`config.mk`:
```
export PLATFORM = ihp-sg13g2
export DESIGN_NAME = decsym_rle_expander
export DESIGN_NICKNAME = d
export VERILOG_FILES = /design/src/rtl/decsym_rle_expander.sv
export SDC_FILE = /design/constraint.sdc
export NUM_CORES = 1
export LEC_CHECK = 0
export ABC_AREA = 1
export BUFFER_PORTS_ARGS = -buffer_cell sg13g2_buf_2
export CORE_MARGIN = 20
export CORE_UTILIZATION = 55
export DETAILED_ROUTE_END_ITERATION = 10
export GPL_TIMING_DRIVEN = 0
export PLACE_DENSITY = 0.83
export SETUP_SLACK_MARGIN = 0.2
export SYNTH_ARGS = -nofsm -noshare
export SYNTH_HDL_FRONTEND = slang
export SYNTH_SLANG_ARGS = --single-unit
```
`constraint.sdc`:
```
create_clock -name clock -period 2.2 [get_ports clock]
set_input_delay 0.33 -clock clock [delete_from_list [all_inputs] [get_ports clock]]
set_output_delay 0.33 -clock clock [all_outputs]
set_load 0.01 [all_outputs]
```
`src/rtl/decsym_rle_expander.sv`:
```
// ---------------------------------------------------------------------------
// decsym_rle_expander
//
// Turns decoded JPEG (run/size, raw amplitude) symbol tokens into a flat
// stream of exactly BLOCK_LEN coefficients per block, in zig-zag order.
// The DC coefficient is rebuilt from a per-component predictor. AC zero
// runs, ZRL (16 zeros) and EOB (zero fill to the end of the block) are
// expanded here. Components are visited round-robin, one block each per MCU.
//
// Ports:
//   clock   - clock
//   reset   - asynchronous, active-low reset
//   dc_clr  - predictor clear request (only when DECSYM_DCPRED_CLR_EN is set)
//   sym_d   - token {rs[7:0], raw[AMP_W-1:0]}; rs[7:4]=run, rs[3:0]=size
//   sym_v   - token valid
//   sym_e   - end-of-stream marker, qualified by sym_v
//   sym_b   - token backpressure (1 = token not consumed this cycle)
//   coef_d  - coefficient value (two's complement, COEF_W bits)
//   coef_v  - coefficient valid
//   coef_e  - end-of-stream marker on the coefficient side
//   coef_b  - backpressure from the coefficient consumer
//   comp    - component index of the block in flight
//   state   - current FSM state code
//   err     - sticky protocol error flag
//
// Optional feature (macro DECSYM_DCPRED_CLR_EN):
//   Adds the dc_clr input. While waiting for a DC token with no token taken
//   in that cycle, dc_clr zeroes every predictor and restarts at component
//   0, which is what a JPEG restart marker needs. Without the macro the
//   predictors are cleared only by reset.
// ---------------------------------------------------------------------------
module decsym_rle_expander #(
  parameter int COEF_W    = 12,
  parameter int AMP_W     = 11,
  parameter int BLOCK_LEN = 64,
  parameter int NUM_COMP  = 3,
  localparam int COMP_W   = (NUM_COMP > 1) ? $clog2(NUM_COMP) : 1
) (
  input  logic                 clock,
  input  logic                 reset,
`ifdef DECSYM_DCPRED_CLR_EN
  input  logic                 dc_clr,
`endif
  input  logic [8+AMP_W-1:0]   sym_d,
  input  logic                 sym_v,
  input  logic                 sym_e,
  output logic                 sym_b,
  output logic [COEF_W-1:0]    coef_d,
  output logic                 coef_v,
  output logic                 coef_e,
  input  logic                 coef_b,
  output logic [COMP_W-1:0]    comp,
  output logic [2:0]           state,
  output logic                 err
);

  // State codes. The numeric values are visible on the state port, so they
  // must not be renumbered.
  localparam logic [2:0] DC   = 3'd0;
  localparam logic [2:0] AC   = 3'd1;
  localparam logic [2:0] ZERO = 3'd2;
  localparam logic [2:0] EMIT = 3'd3;
  localparam logic [2:0] FILL = 3'd4;
  localparam logic [2:0] EOS  = 3'd5;
  localparam logic [2:0] DONE = 3'd6;

  localparam int K_W = $clog2(BLOCK_LEN);
  localparam logic [K_W-1:0]    LAST_K    = K_W'(BLOCK_LEN - 1);
  localparam logic [COMP_W-1:0] LAST_COMP = COMP_W'(NUM_COMP - 1);
  localparam int PRED_N = 2 ** COMP_W;

  // Registered datapath state
  logic [K_W-1:0]    kIdx;
  logic [4:0]        zeroCnt;
  logic              pendCoef;
  logic [COEF_W-1:0] coefVal;
  // Sized to a power of two so comp can index it directly for any
  // NUM_COMP; entries at or above NUM_COMP are never selected.
  logic [COEF_W-1:0] predReg [PRED_N];

  // Token field split
  logic [7:0]        tokRs;
  logic [3:0]        tokRun;
  logic [3:0]        tokSize;
  logic [AMP_W-1:0]  tokRaw;
  logic [COEF_W-1:0] extVal;
  logic              extErr;
  logic [COEF_W-1:0] dcVal;
  logic [COMP_W-1:0] compNext;
  logic              xfer;

  // JPEG EXTEND: a size-s amplitude whose top bit is clear is negative and
  // encodes v - (2^s - 1). Sizes above AMP_W are illegal and give 0; the
  // caller raises err separately.
  function automatic logic [COEF_W-1:0] extend(input logic [AMP_W-1:0] raw,
                                               input logic [3:0] size);
    logic [31:0] mask;
    logic [31:0] v;
    logic [31:0] r;
    mask = (32'd1 << size) - 32'd1;
    v    = 32'(raw) & mask;
    r    = 32'd0;
    if (size != 4'd0 && int'(size) <= AMP_W) begin
      if (v[{1'b0, size} - 5'd1]) begin
        r = v;
      end else begin
        r = v - mask;
      end
    end
    return r[COEF_W-1:0];
  endfunction

  // Field decode of the incoming token and the DC reconstruction, which
  // wraps modulo 2^COEF_W like the predictor register itself.
  always_comb begin
    tokRs    = sym_d[8+AMP_W-1:AMP_W];
    tokRun   = tokRs[7:4];
    tokSize  = tokRs[3:0];
    tokRaw   = sym_d[AMP_W-1:0];
    extVal   = extend(tokRaw, tokSize);
    extErr   = int'(tokSize) > AMP_W;
    dcVal    = predReg[comp] + extVal;
    compNext = (comp == LAST_COMP) ? '0 : comp + COMP_W'(1);
  end

  // Output decode straight from the registered state. sym_b also depends
  // on sym_v/sym_e because an end-of-stream token met in the middle of a
  // block is refused rather than consumed, and it is held high throughout
  // reset.
  always_comb begin
    coef_v = (state == ZERO) || (state == EMIT) ||
             (state == FILL) || (state == EOS);
    coef_e = (state == EOS);
    coef_d = (state == EMIT) ? coefVal : '0;
    sym_b  = !reset ||
             !((state == DC) || (state == AC && !(sym_v && sym_e)));
    xfer   = coef_v && !coef_b;
  end

  // Main sequencer. Every path that finishes a block rewinds the
  // coefficient index, advances to the next component and returns to DC.
  always_ff @(posedge clock or negedge reset) begin
    if (!reset) begin
      state    <= DC;
      kIdx     <= '0;
      comp     <= '0;
      zeroCnt  <= '0;
      pendCoef <= 1'b0;
      coefVal  <= '0;
      err      <= 1'b0;
      for (int i = 0; i < PRED_N; i++) begin
        predReg[i] <= '0;
      end
    end else begin
      case (state)
        DC: begin
          if (sym_v) begin
            if (sym_e) begin
              state <= EOS;
            end else begin
              predReg[comp] <= dcVal;
              coefVal       <= dcVal;
              if (extErr) begin
                err <= 1'b1;
              end
              state <= EMIT;
            end
          end
`ifdef DECSYM_DCPRED_CLR_EN
          else if (dc_clr) begin
            for (int i = 0; i < PRED_N; i++) begin
              predReg[i] <= '0;
            end
            comp <= '0;
          end
`endif
        end

        AC: begin
          if (sym_v) begin
            if (sym_e) begin
              // Stream ended inside a block: refuse the token, pad the
              // block out with zeros and let DC take the marker.
              err   <= 1'b1;
              state <= FILL;
            end else if (tokRs == 8'h00) begin
              state <= FILL;
            end else if (tokRs == 8'hF0) begin
              zeroCnt  <= 5'd16;
              pendCoef <= 1'b0;
              state    <= ZERO;
            end else if (tokRun != 4'd0) begin
              zeroCnt  <= {1'b0, tokRun};
              coefVal  <= extVal;
              pendCoef <= 1'b1;
              if (extErr) begin
                err <= 1'b1;
              end
              state <= ZERO;
            end else begin
              coefVal <= extVal;
              if (extErr) begin
                err <= 1'b1;
              end
              state <= EMIT;
            end
          end
        end

        ZERO: begin
          if (xfer) begin
            if (kIdx == LAST_K) begin
              // Block is full. Anything still owed (zeros or the pending
              // coefficient) no longer fits and is dropped.
              if (zeroCnt != 5'd1 || pendCoef) begin
                err <= 1'b1;
              end
              zeroCnt  <= '0;
              pendCoef <= 1'b0;
              kIdx     <= '0;
              comp     <= compNext;
              state    <= DC;
            end else begin
              kIdx    <= kIdx + K_W'(1);
              zeroCnt <= zeroCnt - 5'd1;
              if (zeroCnt == 5'd1) begin
                pendCoef <= 1'b0;
                state    <= pendCoef ? EMIT : AC;
              end
            end
          end
        end

        EMIT: begin
          if (xfer) begin
            if (kIdx == LAST_K) begin
              kIdx  <= '0;
              comp  <= compNext;
              state <= DC;
            end else begin
              kIdx  <= kIdx + K_W'(1);
              state <= AC;
            end
          end
        end

        FILL: begin
          if (xfer) begin
            if (kIdx == LAST_K) begin
              kIdx  <= '0;
              comp  <= compNext;
              state <= DC;
            end else begin
              kIdx <= kIdx + K_W'(1);
            end
          end
        end

        EOS: begin
          if (xfer) begin
            state <= DONE;
          end
        end

        DONE: begin
          state <= DONE;
        end

        default: begin
          state <= DONE;
        end
      endcase
    end
  end

endmodule

```
==> results of run 1 <==
critical path: cells and delay by family:
| family | cells | cell delay (ns) |
|---|---|---|
| buffers and inverters | 15 | 1.10 |
| and+or+nand+nor | 9 | 0.73 |
| xor gates and xnor gates | 2 | 0.24 |
| AOI/OAI and AO/OA | 3 | 0.37 |
repair_timing:
action / in CTS / in global routing
pin swaps: 30 / 36
setup buffers: 80 / 26
resized for setup: 22 / 41
setup endpoints to repair: 45 / 52
hold buffers: 0 / 0
registers in the layout, indices dropped and copies added, names as in the netlist:
name	count
state	3
kIdx	6
comp	2
coefVal	12
zeroCnt	5
predReg	48
err	1
pendCoef	1
layout by cell type, fill, tap and decap left out, types with 5 or more instances in the layout:
| cell | instances |
|---|---|
| sg13g2_buf_1 | 127 |
| sg13g2_nand2_1 | 123 |
| sg13g2_o21ai_1 | 102 |
| sg13g2_dfrbpq_1 | 78 |
| sg13g2_buf_2 | 65 |
| sg13g2_inv_1 | 62 |
| sg13g2_nor2_1 | 49 |
| sg13g2_nand2_2 | 35 |
| sg13g2_nand3_1 | 34 |
| sg13g2_a21oi_1 | 28 |
| sg13g2_buf_8 | 19 |
| sg13g2_nor2_2 | 18 |
| sg13g2_a22oi_1 | 17 |
| sg13g2_nor2b_1 | 16 |
| sg13g2_xnor2_1 | 13 |
| sg13g2_nand2b_1 | 10 |
| sg13g2_inv_2 | 10 |
| sg13g2_a21oi_2 | 7 |
| sg13g2_nor3_1 | 6 |
| sg13g2_xor2_1 | 6 |
| sg13g2_inv_4 | 5 |
metrics by stage:
| stage | worst slack [ns] | area, um2 | instances | hold slack [ns] |
|---|---|---|---|---|
| global route | -0.560 | 11100 | 871 | 0.258 |
| floorplan | -0.121 | 9000 | 670 | 0.260 |
| CTS | -0.142 | 10700 | 845 | 0.247 |
| detailed placement | -0.838 | 9630 | 746 | 0.277 |
| global placement | -0.459 | 9380 | 712 | 0.273 |
| finish | -0.369 | 11100 | 871 | 0.254 |
report_power, final:
| group | switching (W) | total, W | internal (W) |
|---|---|---|---|
| clock network | 0.000371 | 0.000922 | 0.000550 |
| logic | 0.000233 | 0.000389 | 0.000156 |
| registers | 0.00000400 | 0.00190 | 0.00190 |
| total | 0.000609 | 0.00321 | 0.00261 |
final cells by class:
cell class | count | share of cell area
Multi-Input combinational cell | 493 | 0.409
Sequential cell | 78 | 0.345
Timing Repair Buffer | 182 | 0.138
Clock inverter | 2 | 0.000984
Clock buffer | 17 | 0.0354
Buffer | 23 | 0.0267
Inverter | 76 | 0.0441
cells by family after synthesis:
logic type             after synthesis  share of synthesized area
AND/OR/NAND/NOR                    313                      0.288
flip-flops                          78                      0.428
multiplexers                         1                    0.00203
AO/OA/AOI/OAI                      160                      0.170
buffers and inverters               99                     0.0812
XOR/XNOR                            19                     0.0309
per-layer routing:
layer | up-vias | global-route usage | wire length, um
Metal1 | 2652 | - | -
Metal3 | 421 | 0.146 | 8690
Metal4 | 6 | 0.00487 | 2490
Metal5 | - | 0 | 9
Metal2 | 2521 | 0.271 | 11000
path summary, 6_finish.rpt:
kind	startpoint	end	depth (start not counted)
worst max-delay path	sym_d[13]	coefVal[2]	29
worst min-delay path	coef_b	kIdx[0]	3
worst max register to register	comp[1]	predReg[18]	22
worst min register to register	err	err	1
max in group asynchronous	reset	predReg[24]	4
min in group asynchronous	reset	predReg[9]	3
==> metrics.sh, run 1 <==
WORST_CLOCK_SKEW_NS=0.00519
GLOBALPLACE.CONGESTION=0.503
DIE_Y_UM=167
SYN_AREA_PER_CELL_UM2=13.3
CTS.HTREE.LEVELS=4
NWELLTAPS=0
START_UTIL=0.563
CORE_AREA_MM2=0.0159
POWERDENSITY_mW_PER_MM2=291
DESIGN.DIE.AREA_MM2=0.0280
VIAS_PER_CELL=6.43
FANOUT_VIOLATIONS=1
WORSTSETUPSTARTPOINTTYPE='input port'
MAXIMUM_NUMBER_OF_PINS_ON_ONE_NET_BEFORE_GLOBAL_ROUTE_REPAIR=17
CTS_ROOT_BUF='sg13g2_buf_4'
SYNTH_FF_TYPE='sg13g2_dfrbpq_1'
FF_LATCH_AREA_MM2=0.00382
TOTALNEGATIVESETUPSLACK_NS=-13.10
DETAIL_ROUTE.WIRELENGTH_UM=22100
DP.FINAL_HPWL_UM=14700
FILL_CELLS=695
CTS_TREE='done'
ENDPOINT_KIND='flop'
ANTENNA_CELLS=0
SYNTH.LIB_CELLS_USED.DISTINCT=37
FIRSTDRTPASSITERS=4
IOS=45
ANTENNA_VIOLATIONS_BEFORE_REPAIR=0
R2R_SETUP_SLACK_NS=-0.14
CLOCKBUFFERDEPTH=2
WORST_ENDPOINT_REQUIRED_TIME_NS=2.40
TIGHTESTPINTRANSITION_NS=0.264
SYNTHESIS.YOSYS.WARNINGS=1
SYNTH.FF_LATCH_COUNT=78
COUNT_OF_BUFFERS_INSERTED_AT_THE_TOP_LEVEL_PORTS=42
DRC=0
MAX_FREQ_GHz=0.389
PERIOD_NEEDED_NS=2.57
TIMING.CRITICAL_PATH.ARRIVAL_NS=2.77
SETUP-VIOLATIONS-FINAL=45
POST_SYNTH_MAIN_AREA_CONTRIBUTORS='sg13g2_dfrbpq_1 (43%), sg13g2_nand2_1 (11%), sg13g2_o21ai_1 (10%)'
CRITICAL_PATH.SLOWEST_CELL='sg13g2_o21ai_1'
CLKTRANSATPATHREGS_NS=0.03
CRITICAL-PATH-MAX-STAGE-DELAY_NS=0.15
SYNTHCELLS=670
MOST_FREQUENT_CELLS_AFTER_SYNTHESIS='sg13g2_nand2_1 (140), sg13g2_o21ai_1 (102), sg13g2_dfrbpq_1 (78)'
FIRST_GLOBAL_VIAS=5234
SYNTH.NET_COUNT=694
SYNTH_SEQUENTIAL_AREA_RATIO=0.428
CLK-INSERTION-DELAY-LATE_NS=0.33
PNR_WORST_SETUP_SLACK_NS=-0.369
ANTENNA_LEFT=0
AREAGROWTHSYNTHTOFINISH_PCT=23.8
MAXCAPVIOLCOUNT=0
SYNTH_LARGEST_TYPE_AREA_FRACTION=0.428
MAX-SLEW-MARGIN-REL=0.895
POWER_LEAKAGE_nW=386
SYNTH_AREA_LEADER_CELL='sg13g2_dfrbpq_1'
CRIT_TYPE='input port to flop'
DESIGN_POWER_W=0.00321
NNETSFINAL=895
GR-USAGE-ALL-LAYERS=0.102
HOLD_VIOLATIONS=0
POST-ROUTE-UTIL=0.697
FIRST_PASS_GRT_WIRE_LENGTH_UM=33300
NETLIST_AREA_MM2=0.00894
STATUS='finished with violations'
VDD_IR_DROP_MAX_mV=5.46
CRIT_TOP_CELL='sg13g2_buf_1'
TYPE_OF_THE_MOST_CRITICAL_HOLD_PATH='input port to flop'
AVGROUTEDWIREPERCELL_UM=25.4
PLACEMENT_ROW_COUNT=33
NUMCTSBUFFERS=17
DETAILED_ROUTE_ITER0_VIOLATIONS=480
DRIVE_ABOVE_1_SHARE=0.203
CTS.SINK_COUNT=78
FINALMAXSLEWVIOLATIONS=0
FOOTPRINT_OF_THE_MULTI_INPUT_GATES_MM2=0.00453
VIOLATIONS='fanout limit, setup timing'
RSZ0062_AT_GRT='true'
YOSYSMOSTFREQUENTCELL='sg13g2_nand2_1'
DIE_X_UM=167
GLOBAL_ROUTE.OVERFLOW_TOTAL=0
POST-ROUTE-PERIOD-UTIL=1.17
CRIT_PATH_MAX_FANOUT=5
ROUTE.VIAS.TOTAL=5600
Power figures use the tool's default switching activity.
==> run 2: changes to the inputs <==
Settings changed: CELL_PAD_IN_SITES_DETAIL_PLACEMENT set to 1, CELL_PAD_IN_SITES_GLOBAL_PLACEMENT set to 2, CORE_UTILIZATION 55 to 34, PLACE_DENSITY 0.83 to 0.81.
==> metrics.sh, run 2 (synthesized netlist as in run 1, its figures left out) <==
CRIT_TOP_CELL='sg13g2_buf_1'
PLACEMENT.CELL_AREA_MM2=0.00963  # about the same
CTS_ROOT_BUF='sg13g2_buf_8'
FINALMAXSLEWVIOLATIONS=0  # unchanged
NUMCTSBUFFERS=17  # unchanged
MAX_FREQ_GHz=0.371  # -4.6%
HOLD_PATH.STARTPOINT='kIdx[3]'
CRIT_TYPE='input port to flop'
PLACE_WS_NS=-0.890  # -0.0522 ns
LARGEST_REGISTER_FFS=48  # unchanged
PLACEMENT_ROW_COUNT=42  # +27%
CRIT-REG2REG-LAUNCH='comp[0]'
NWELLTAPS=0  # unchanged
START_UTIL=0.348  # -0.215
WL_METAL3_UM=10200  # +18%
TIMING.CRITICAL_PATH.ARRIVAL_NS=2.87  # +0.10 ns
ENDPOINT_KIND='flop'
ROUTE.VIAS.TOTAL=5510  # -1.6%
POWER_LEAKAGE_nW=848  # +120%
LAYOUT.CELLS.MOST_COMMON='sg13g2_buf_1'
FIRST_PASS_GRT_WIRE_LENGTH_UM=37200  # +12%
CLKTRANSATPATHREGS_NS=0.03  # about the same
DETAILED_ROUTE_ITER0_VIOLATIONS=335  # -30%
AVGROUTEDWIREPERCELL_UM=28.6  # +12%
POST-ROUTE-PERIOD-UTIL=1.22  # +0.0563
NNETSFINAL=925  # +3.4%
CLOCKBUFFERDEPTH=2  # unchanged
WORST_ENDPOINT_REQUIRED_TIME_NS=2.38  # -0.02 ns
CP-STARTPOINT='sym_d[14]'
COMMONEST_CELLS_AFTER_ROUTING_FILL_AND_TAPS_ASIDE='sg13g2_buf_1 (158), sg13g2_nand2_1 (114), sg13g2_o21ai_1 (102)'
MAX-SLEW-MARGIN-REL=0.876  # -0.0190
DIE_Y_UM=202  # +21%
PERIOD_NEEDED_NS=2.69  # +0.124 ns
FILL_CELLS=1884  # +170%
DIE_X_UM=202  # +21%
VIAS_PER_CELL=6.12  # -4.9%
VDD_IR_DROP_MAX_mV=37.8  # +590%
POWERDENSITY_mW_PER_MM2=332  # +14%
FIN_AREA_MM2=0.0117  # +6.2%
LARGEST_REGISTER='predReg'
DRC=0  # unchanged
SETUP-VIOLATIONS-FINAL=40  # -11%
WIRELENGTH_METAL2_UM=14300  # +31%
TYPE_OF_THE_MOST_CRITICAL_HOLD_PATH='flop to flop'
MAXCAPVIOLCOUNT=0  # unchanged
DESIGN_POWER_W=0.00390  # +21%
METAL4WIRELENGTH_UM=1170  # -53%
ANTENNA_VIOLATIONS_BEFORE_REPAIR=0  # unchanged
AREAGROWTHSYNTHTOFINISH_PCT=31.5
CORE_AREA_MM2=0.0257  # +62%
GR-USAGE-ALL-LAYERS=0.0786  # -0.0230
VIOLATIONS='fanout limit, setup timing'
FIRSTDRTPASSITERS=4  # unchanged
HOLD_VIOLATIONS=0  # unchanged
WORST_CLOCK_SKEW_NS=0.00553  # +0.000342 ns
DESIGN.DIE.AREA_MM2=0.0409  # +46%
GLOBALPLACE.CONGESTION=0.507  # +0.78%
FANOUT_VIOLATIONS=1  # unchanged
R2R_SETUP_SLACK_NS=-0.21  # -0.07 ns
ANTENNA_LEFT=0  # unchanged
IOS=45  # unchanged
FIRST_GLOBAL_VIAS=5416  # +3.5%
CLK-INSERTION-DELAY-LATE_NS=0.30  # -0.03 ns
NUMPLACEDINSTANCES=747  # +0.13%
WORSTSETUPSTARTPOINTTYPE='input port'
CTS.SINK_COUNT=78  # unchanged
REG.LARGEST.LIST='predReg: 48 flops, coefVal: 12 flops, kIdx: 6 flops'
CRITICAL-PATH-MAX-STAGE-DELAY_NS=0.15  # about the same
RSZ0062_AT_GRT='true'
POST_CTS_HOLD_BUFFER_COUNT=0  # unchanged
TOTALNEGATIVESETUPSLACK_NS=-12.58  # +0.519 ns
CTS_TREE='done'
PNR_WORST_SETUP_SLACK_NS=-0.492  # -0.124 ns
CRIT_PATH_MAX_FANOUT=6  # +1
MAXIMUM_NUMBER_OF_PINS_ON_ONE_NET_BEFORE_GLOBAL_ROUTE_REPAIR=17  # unchanged
DETAIL_ROUTE.WIRELENGTH_UM=25700  # +16%
ANTENNA_CELLS=0  # unchanged
CRITICAL_PATH.SLOWEST_CELL='sg13g2_nor2b_1'
FINAL_STANDARD_CELL_COUNT_WITH_TAPS_INCLUDED_AND_FILLERS_EXCLUDED=901  # +3.4%
CTS.HTREE.LEVELS=4  # unchanged
DP.FINAL_HPWL_UM=17100  # +17%
STATUS='finished with violations'
COUNT_OF_BUFFERS_INSERTED_AT_THE_TOP_LEVEL_PORTS=42  # unchanged
TIGHTESTPINTRANSITION_NS=0.311  # +0.0476 ns
GLOBAL_ROUTE.OVERFLOW_TOTAL=0  # unchanged
DRIVE_ABOVE_1_SHARE=0.205  # +0.00211
run 2: per-stage QoR:
step                utilization  hold WS, ns
finish                    0.457        0.282
CTS                       0.435        0.274
global route              0.457        0.279
global placement          0.365        0.272
floorplan                     -        0.260
detailed placement        0.375        0.278
run 2: final cells by class:
| type | instances | area (um2) | share of cell area |
|---|---|---|---|
| Buffer | 23 | 296 | 0.0252 |
| Clock inverter | 2 | 10.9 | 0.000927 |
| Inverter | 76 | 492 | 0.0419 |
| Multi-Input combinational cell | 493 | 4550 | 0.388 |
| Clock buffer | 17 | 749 | 0.0638 |
| Timing Repair Buffer | 212 | 1830 | 0.155 |
| Sequential cell | 78 | 3820 | 0.325 |
run 2: path summary, 6_finish.rpt:
kind,endpoint,depth (start not counted)
worst max-delay path,coefVal[10],33
worst max register to register,coefVal[10],22
max in group asynchronous,predReg[45],6
worst min register to register,kIdx[3],1
worst min-delay path,kIdx[3],1
min in group asynchronous,kIdx[4],3
run 2: layer usage:
metal	GRT usage	part of all wire
Metal2	0.202	0.56
Metal3	0.120	0.40
Metal4	0.00226	0.046
Metal5	0	0
run 2: timing repair:
action | 4_1_cts | 5_1_grt
setup buffers | 86 | 49
pin swaps | 37 | 40
hold endpoints to repair | 0 | 0
cloned | 0 | 0
endpoints found under the setup margin | 48 | 54
gates resized for setup | 32 | 43
run 2: critical path: cells and delay by family:
kind | cells | cell delay, ns
simple gates | 11 | 0.90
buf+inv | 20 | 1.41
compound gates | 2 | 0.21
run 2: power by group:
part           switching [W]  internal, W
combinational       0.000243     0.000174
clock               0.000483      0.00109
sequential        0.00000406      0.00190
==> run 3: changes to the inputs <==
Settings changed: ABC_AREA 1 to unset, CORE_UTILIZATION 34 to 36, PLACE_DENSITY 0.81 to 0.82.
==> metrics.sh, run 3 <==
DETAIL_ROUTE.WIRELENGTH_UM=23800  # -7.4%
FINAL_STANDARD_CELL_COUNT_WITH_TAPS_INCLUDED_AND_FILLERS_EXCLUDED=787  # -13%
DP.FINAL_HPWL_UM=18000  # +5.3%
CRIT_TYPE='input port to flop'
COMMONEST_CELLS_AFTER_ROUTING_FILL_AND_TAPS_ASIDE='sg13g2_buf_1 (97), sg13g2_nand2_1 (81), sg13g2_o21ai_1 (81)'
MAXIMUM_NUMBER_OF_PINS_ON_ONE_NET_BEFORE_GLOBAL_ROUTE_REPAIR=17  # unchanged
DETAILED_ROUTE_ITER0_VIOLATIONS=191  # -43%
COUNT_OF_BUFFERS_INSERTED_AT_THE_TOP_LEVEL_PORTS=39  # -7.1%
START_UTIL=0.375  # +0.0273
IOS=45  # unchanged
SYNTH.NET_COUNT=641  # -7.6%
GR-USAGE-ALL-LAYERS=0.0797  # +0.00116
FIRST_PASS_GRT_WIRE_LENGTH_UM=36700  # -1.4%
LAYOUT.CELLS.MOST_COMMON='sg13g2_buf_1'
GLOBAL_ROUTE.OVERFLOW_TOTAL=0  # unchanged
DRC=0  # unchanged
PERIOD_NEEDED_NS=2.58  # -0.117 ns
CLK-INSERTION-DELAY-LATE_NS=0.30  # about the same
DESIGN.DIE.AREA_MM2=0.0404  # -1.2%
TIGHTESTPINTRANSITION_NS=0.380  # +0.0685 ns
RSZ0062_AT_GRT='true'
SYNTHESIS.YOSYS.WARNINGS=1  # unchanged
MAX_FREQ_GHz=0.388  # +4.5%
TYPE_OF_THE_MOST_CRITICAL_HOLD_PATH='input port to flop'
STATUS='finished with violations'
CP-STARTPOINT='sym_d[11]'
CTS.SINK_COUNT=78  # unchanged
MAXCAPVIOLCOUNT=0  # unchanged
SYNTH.LIB_CELLS_USED.DISTINCT=34  # -8.1%
NUMPLACEDINSTANCES=700  # -6.3%
CTS_ROOT_BUF='sg13g2_buf_8'
REG.LARGEST.LIST='predReg: 48 flops, coefVal: 12 flops, kIdx: 6 flops'
MOST_FREQUENT_CELLS_AFTER_SYNTHESIS='sg13g2_nand2_1 (85), sg13g2_o21ai_1 (81), sg13g2_dfrbpq_1 (78)'
FINALMAXSLEWVIOLATIONS=0  # unchanged
DRIVE_ABOVE_1_SHARE=0.194  # -0.0109
ENDPOINT_KIND='flop'
POST-ROUTE-PERIOD-UTIL=1.17  # -0.0532
AREAGROWTHSYNTHTOFINISH_PCT=25.3
HOLDWS_NS=0.273  # -0.00808 ns
POWER_LEAKAGE_nW=819  # -3.5%
NNETSFINAL=811  # -12%
PNR_WORST_SETUP_SLACK_NS=-0.375  # +0.117 ns
WORST_ENDPOINT_REQUIRED_TIME_NS=2.37  # about the same
SETUP-VIOLATIONS-FINAL=36  # -10%
FIRSTDRTPASSITERS=4  # unchanged
TIMING.CRITICAL_PATH.ARRIVAL_NS=2.75  # -0.12 ns
CLOCKBUFFERDEPTH=2  # unchanged
DIE_X_UM=201  # -0.58%
SYNTH_AREA_LEADER_CELL='sg13g2_dfrbpq_1'
VDD_IR_DROP_MAX_mV=6.01  # -84%
LARGEST_REGISTER_FFS=48  # unchanged
DIE_Y_UM=201  # -0.58%
CTS.HTREE.LEVELS=4  # unchanged
SYNTH_FF_TYPE='sg13g2_dfrbpq_1'
FANOUT_VIOLATIONS=1  # unchanged
WORSTSETUPSTARTPOINTTYPE='input port'
CRIT-REG2REG-LAUNCH='comp[1]'
MAX-SLEW-MARGIN-REL=0.848  # -0.0273
PLACEMENT_ROW_COUNT=41  # -2.4%
SYNTH_LARGEST_TYPE_AREA_FRACTION=0.410  # -0.0178
CORE_AREA_MM2=0.0248  # -3.2%
SYN_AREA_PER_CELL_UM2=15.1  # +13%
YOSYSMOSTFREQUENTCELL='sg13g2_nand2_1'
ANTENNA_LEFT=0  # unchanged
ANTENNA_CELLS=0  # unchanged
SYNTH_SEQUENTIAL_AREA_RATIO=0.410  # -0.0178
CTS_TREE='done'
FILL_CELLS=1727  # -8.3%
WORST_CLOCK_SKEW_NS=0.0104  # +0.00483 ns
ANTENNA_VIOLATIONS_BEFORE_REPAIR=0  # unchanged
SYNTHCELLS=617  # -7.9%
ROUTE.VIAS.TOTAL=5021  # -8.9%
SYNTH.FF_LATCH_COUNT=78  # unchanged
POST_CTS_HOLD_BUFFER_COUNT=0  # unchanged
VIAS_PER_CELL=6.38  # +4.3%
CLKTRANSATPATHREGS_NS=0.03  # about the same
POWERDENSITY_mW_PER_MM2=430  # +30%
HOLD_PATH.STARTPOINT='sym_d[18]'
FIN_AREA_MM2=0.0117  # -0.56%
AVGROUTEDWIREPERCELL_UM=30.3  # +6.0%
GLOBALPLACE.CONGESTION=0.481  # -5.1%
PLACEMENT.CELL_AREA_MM2=0.0100  # +4.2%
CRIT_PATH_MAX_FANOUT=6  # unchanged
POST_SYNTH_MAIN_AREA_CONTRIBUTORS='sg13g2_dfrbpq_1 (41%), sg13g2_o21ai_1 (7.9%), sg13g2_nand2_1 (6.6%)'
LARGEST_REGISTER='predReg'
NWELLTAPS=0  # unchanged
VIOLATIONS='fanout limit, setup timing'
FIRST_GLOBAL_VIAS=5331  # -1.6%
HOLD_VIOLATIONS=0  # unchanged
NETLIST_AREA_MM2=0.00932  # +4.3%
NUMCTSBUFFERS=17  # unchanged
==> run 3: area by class of cell <==
cell class | count | area (um2) | share of cell area
buffer | 41 | 410 | 0.0351
sequential | 78 | 3820 | 0.327
clock inverter | 2 | 10.9 | 0.000932
multi-input combinational | 477 | 5200 | 0.445
timing repair buffer | 151 | 1380 | 0.118
inverter | 21 | 116 | 0.00994
clock buffer | 17 | 749 | 0.0642
==> run 3: metrics by stage <==
step / setup slack [ns] / setup TNS, ns / util / total power (W)
4_1_cts: -0.305 / -4.91 / 0.456 / 0.00496
2_1_floorplan: -0.250 / -1.67 / - / 0.00297
6_report: -0.375 / -8.56 / 0.470 / 0.00503
5_1_grt: -0.584 / -15.66 / 0.470 / 0.00523
3_3_place_gp: -0.875 / -26.50 / 0.391 / 0.00322
3_5_place_dp: -1.24 / -47.12 / 0.404 / 0.00327
==> run 3: worst paths after layout <==
path | slack, ns | cells after the start | endpoint
worst max-delay path | -0.38 | 20 | coefVal[11]
worst min-delay path | 0.27 | 3 | zeroCnt[3]
worst max register to register | -0.29 | 15 | coefVal[11]
worst min register to register | 0.28 | 1 | err
max in group asynchronous | 1.12 | 5 | coefVal[3]
min in group asynchronous | 0.56 | 3 | predReg[34]
==> run 3: cell families (layout without fill, tap and decap cells) <==
family / count (synthesis) / after routing / synth area share
muxes: 37 / 37 / 0.0998
buffers and inverters: 62 / 232 / 0.0508
AOI/OAI and AO/OA: 153 / 153 / 0.160
xor gates and xnor gates: 30 / 30 / 0.0467
DFF: 78 / 78 / 0.410
and+or+nand+nor: 257 / 257 / 0.233
==> run 3: worst max-delay path, stage by stage <==
cell and delay [ns]:
sg13g2_buf_16 0.05, sg13g2_buf_16 0.06, sg13g2_buf_2 0.07, sg13g2_nor2b_2 0.11, sg13g2_a21o_1 0.09, sg13g2_a221oi_1 0.07
sg13g2_buf_2 0.10, sg13g2_nor3_2 0.14, sg13g2_buf_2 0.12, sg13g2_mux2_1 0.17, sg13g2_buf_1 0.09, sg13g2_nor3_2 0.13
sg13g2_o21ai_1 0.13, sg13g2_o21ai_1 0.15, sg13g2_nand4_1 0.13, sg13g2_a22oi_1 0.17, sg13g2_a21oi_2 0.12, sg13g2_o21ai_1 0.17
sg13g2_mux4_1 0.28, sg13g2_nand2_2 0.04
==> run 3: where the power goes <==
part | total (W) | internal [W] | switching (W)
sequential | 0.00225 | 0.00218 | 0.0000711
combinational | 0.00121 | 0.000552 | 0.000656
clock | 0.00157 | 0.00109 | 0.000481
==> run 3: metal layers <==
metal	up-vias	wire length (um)	part of all wire	GRT usage
Metal5	-	0	0	0
Metal4	0	279	0.012	0
Metal3	59	10400	0.43	0.127
Metal2	2402	13200	0.55	0.199
Metal1	2560	-	-	-
==> run 3: what timing repair did <==
item | in CTS | in global routing
pin swaps | 33 | 38
hold endpoints to repair | 0 | 0
endpoints found under the setup margin | 67 | 62
setup buffers | 49 | 19
gates resized for setup | 40 | 41
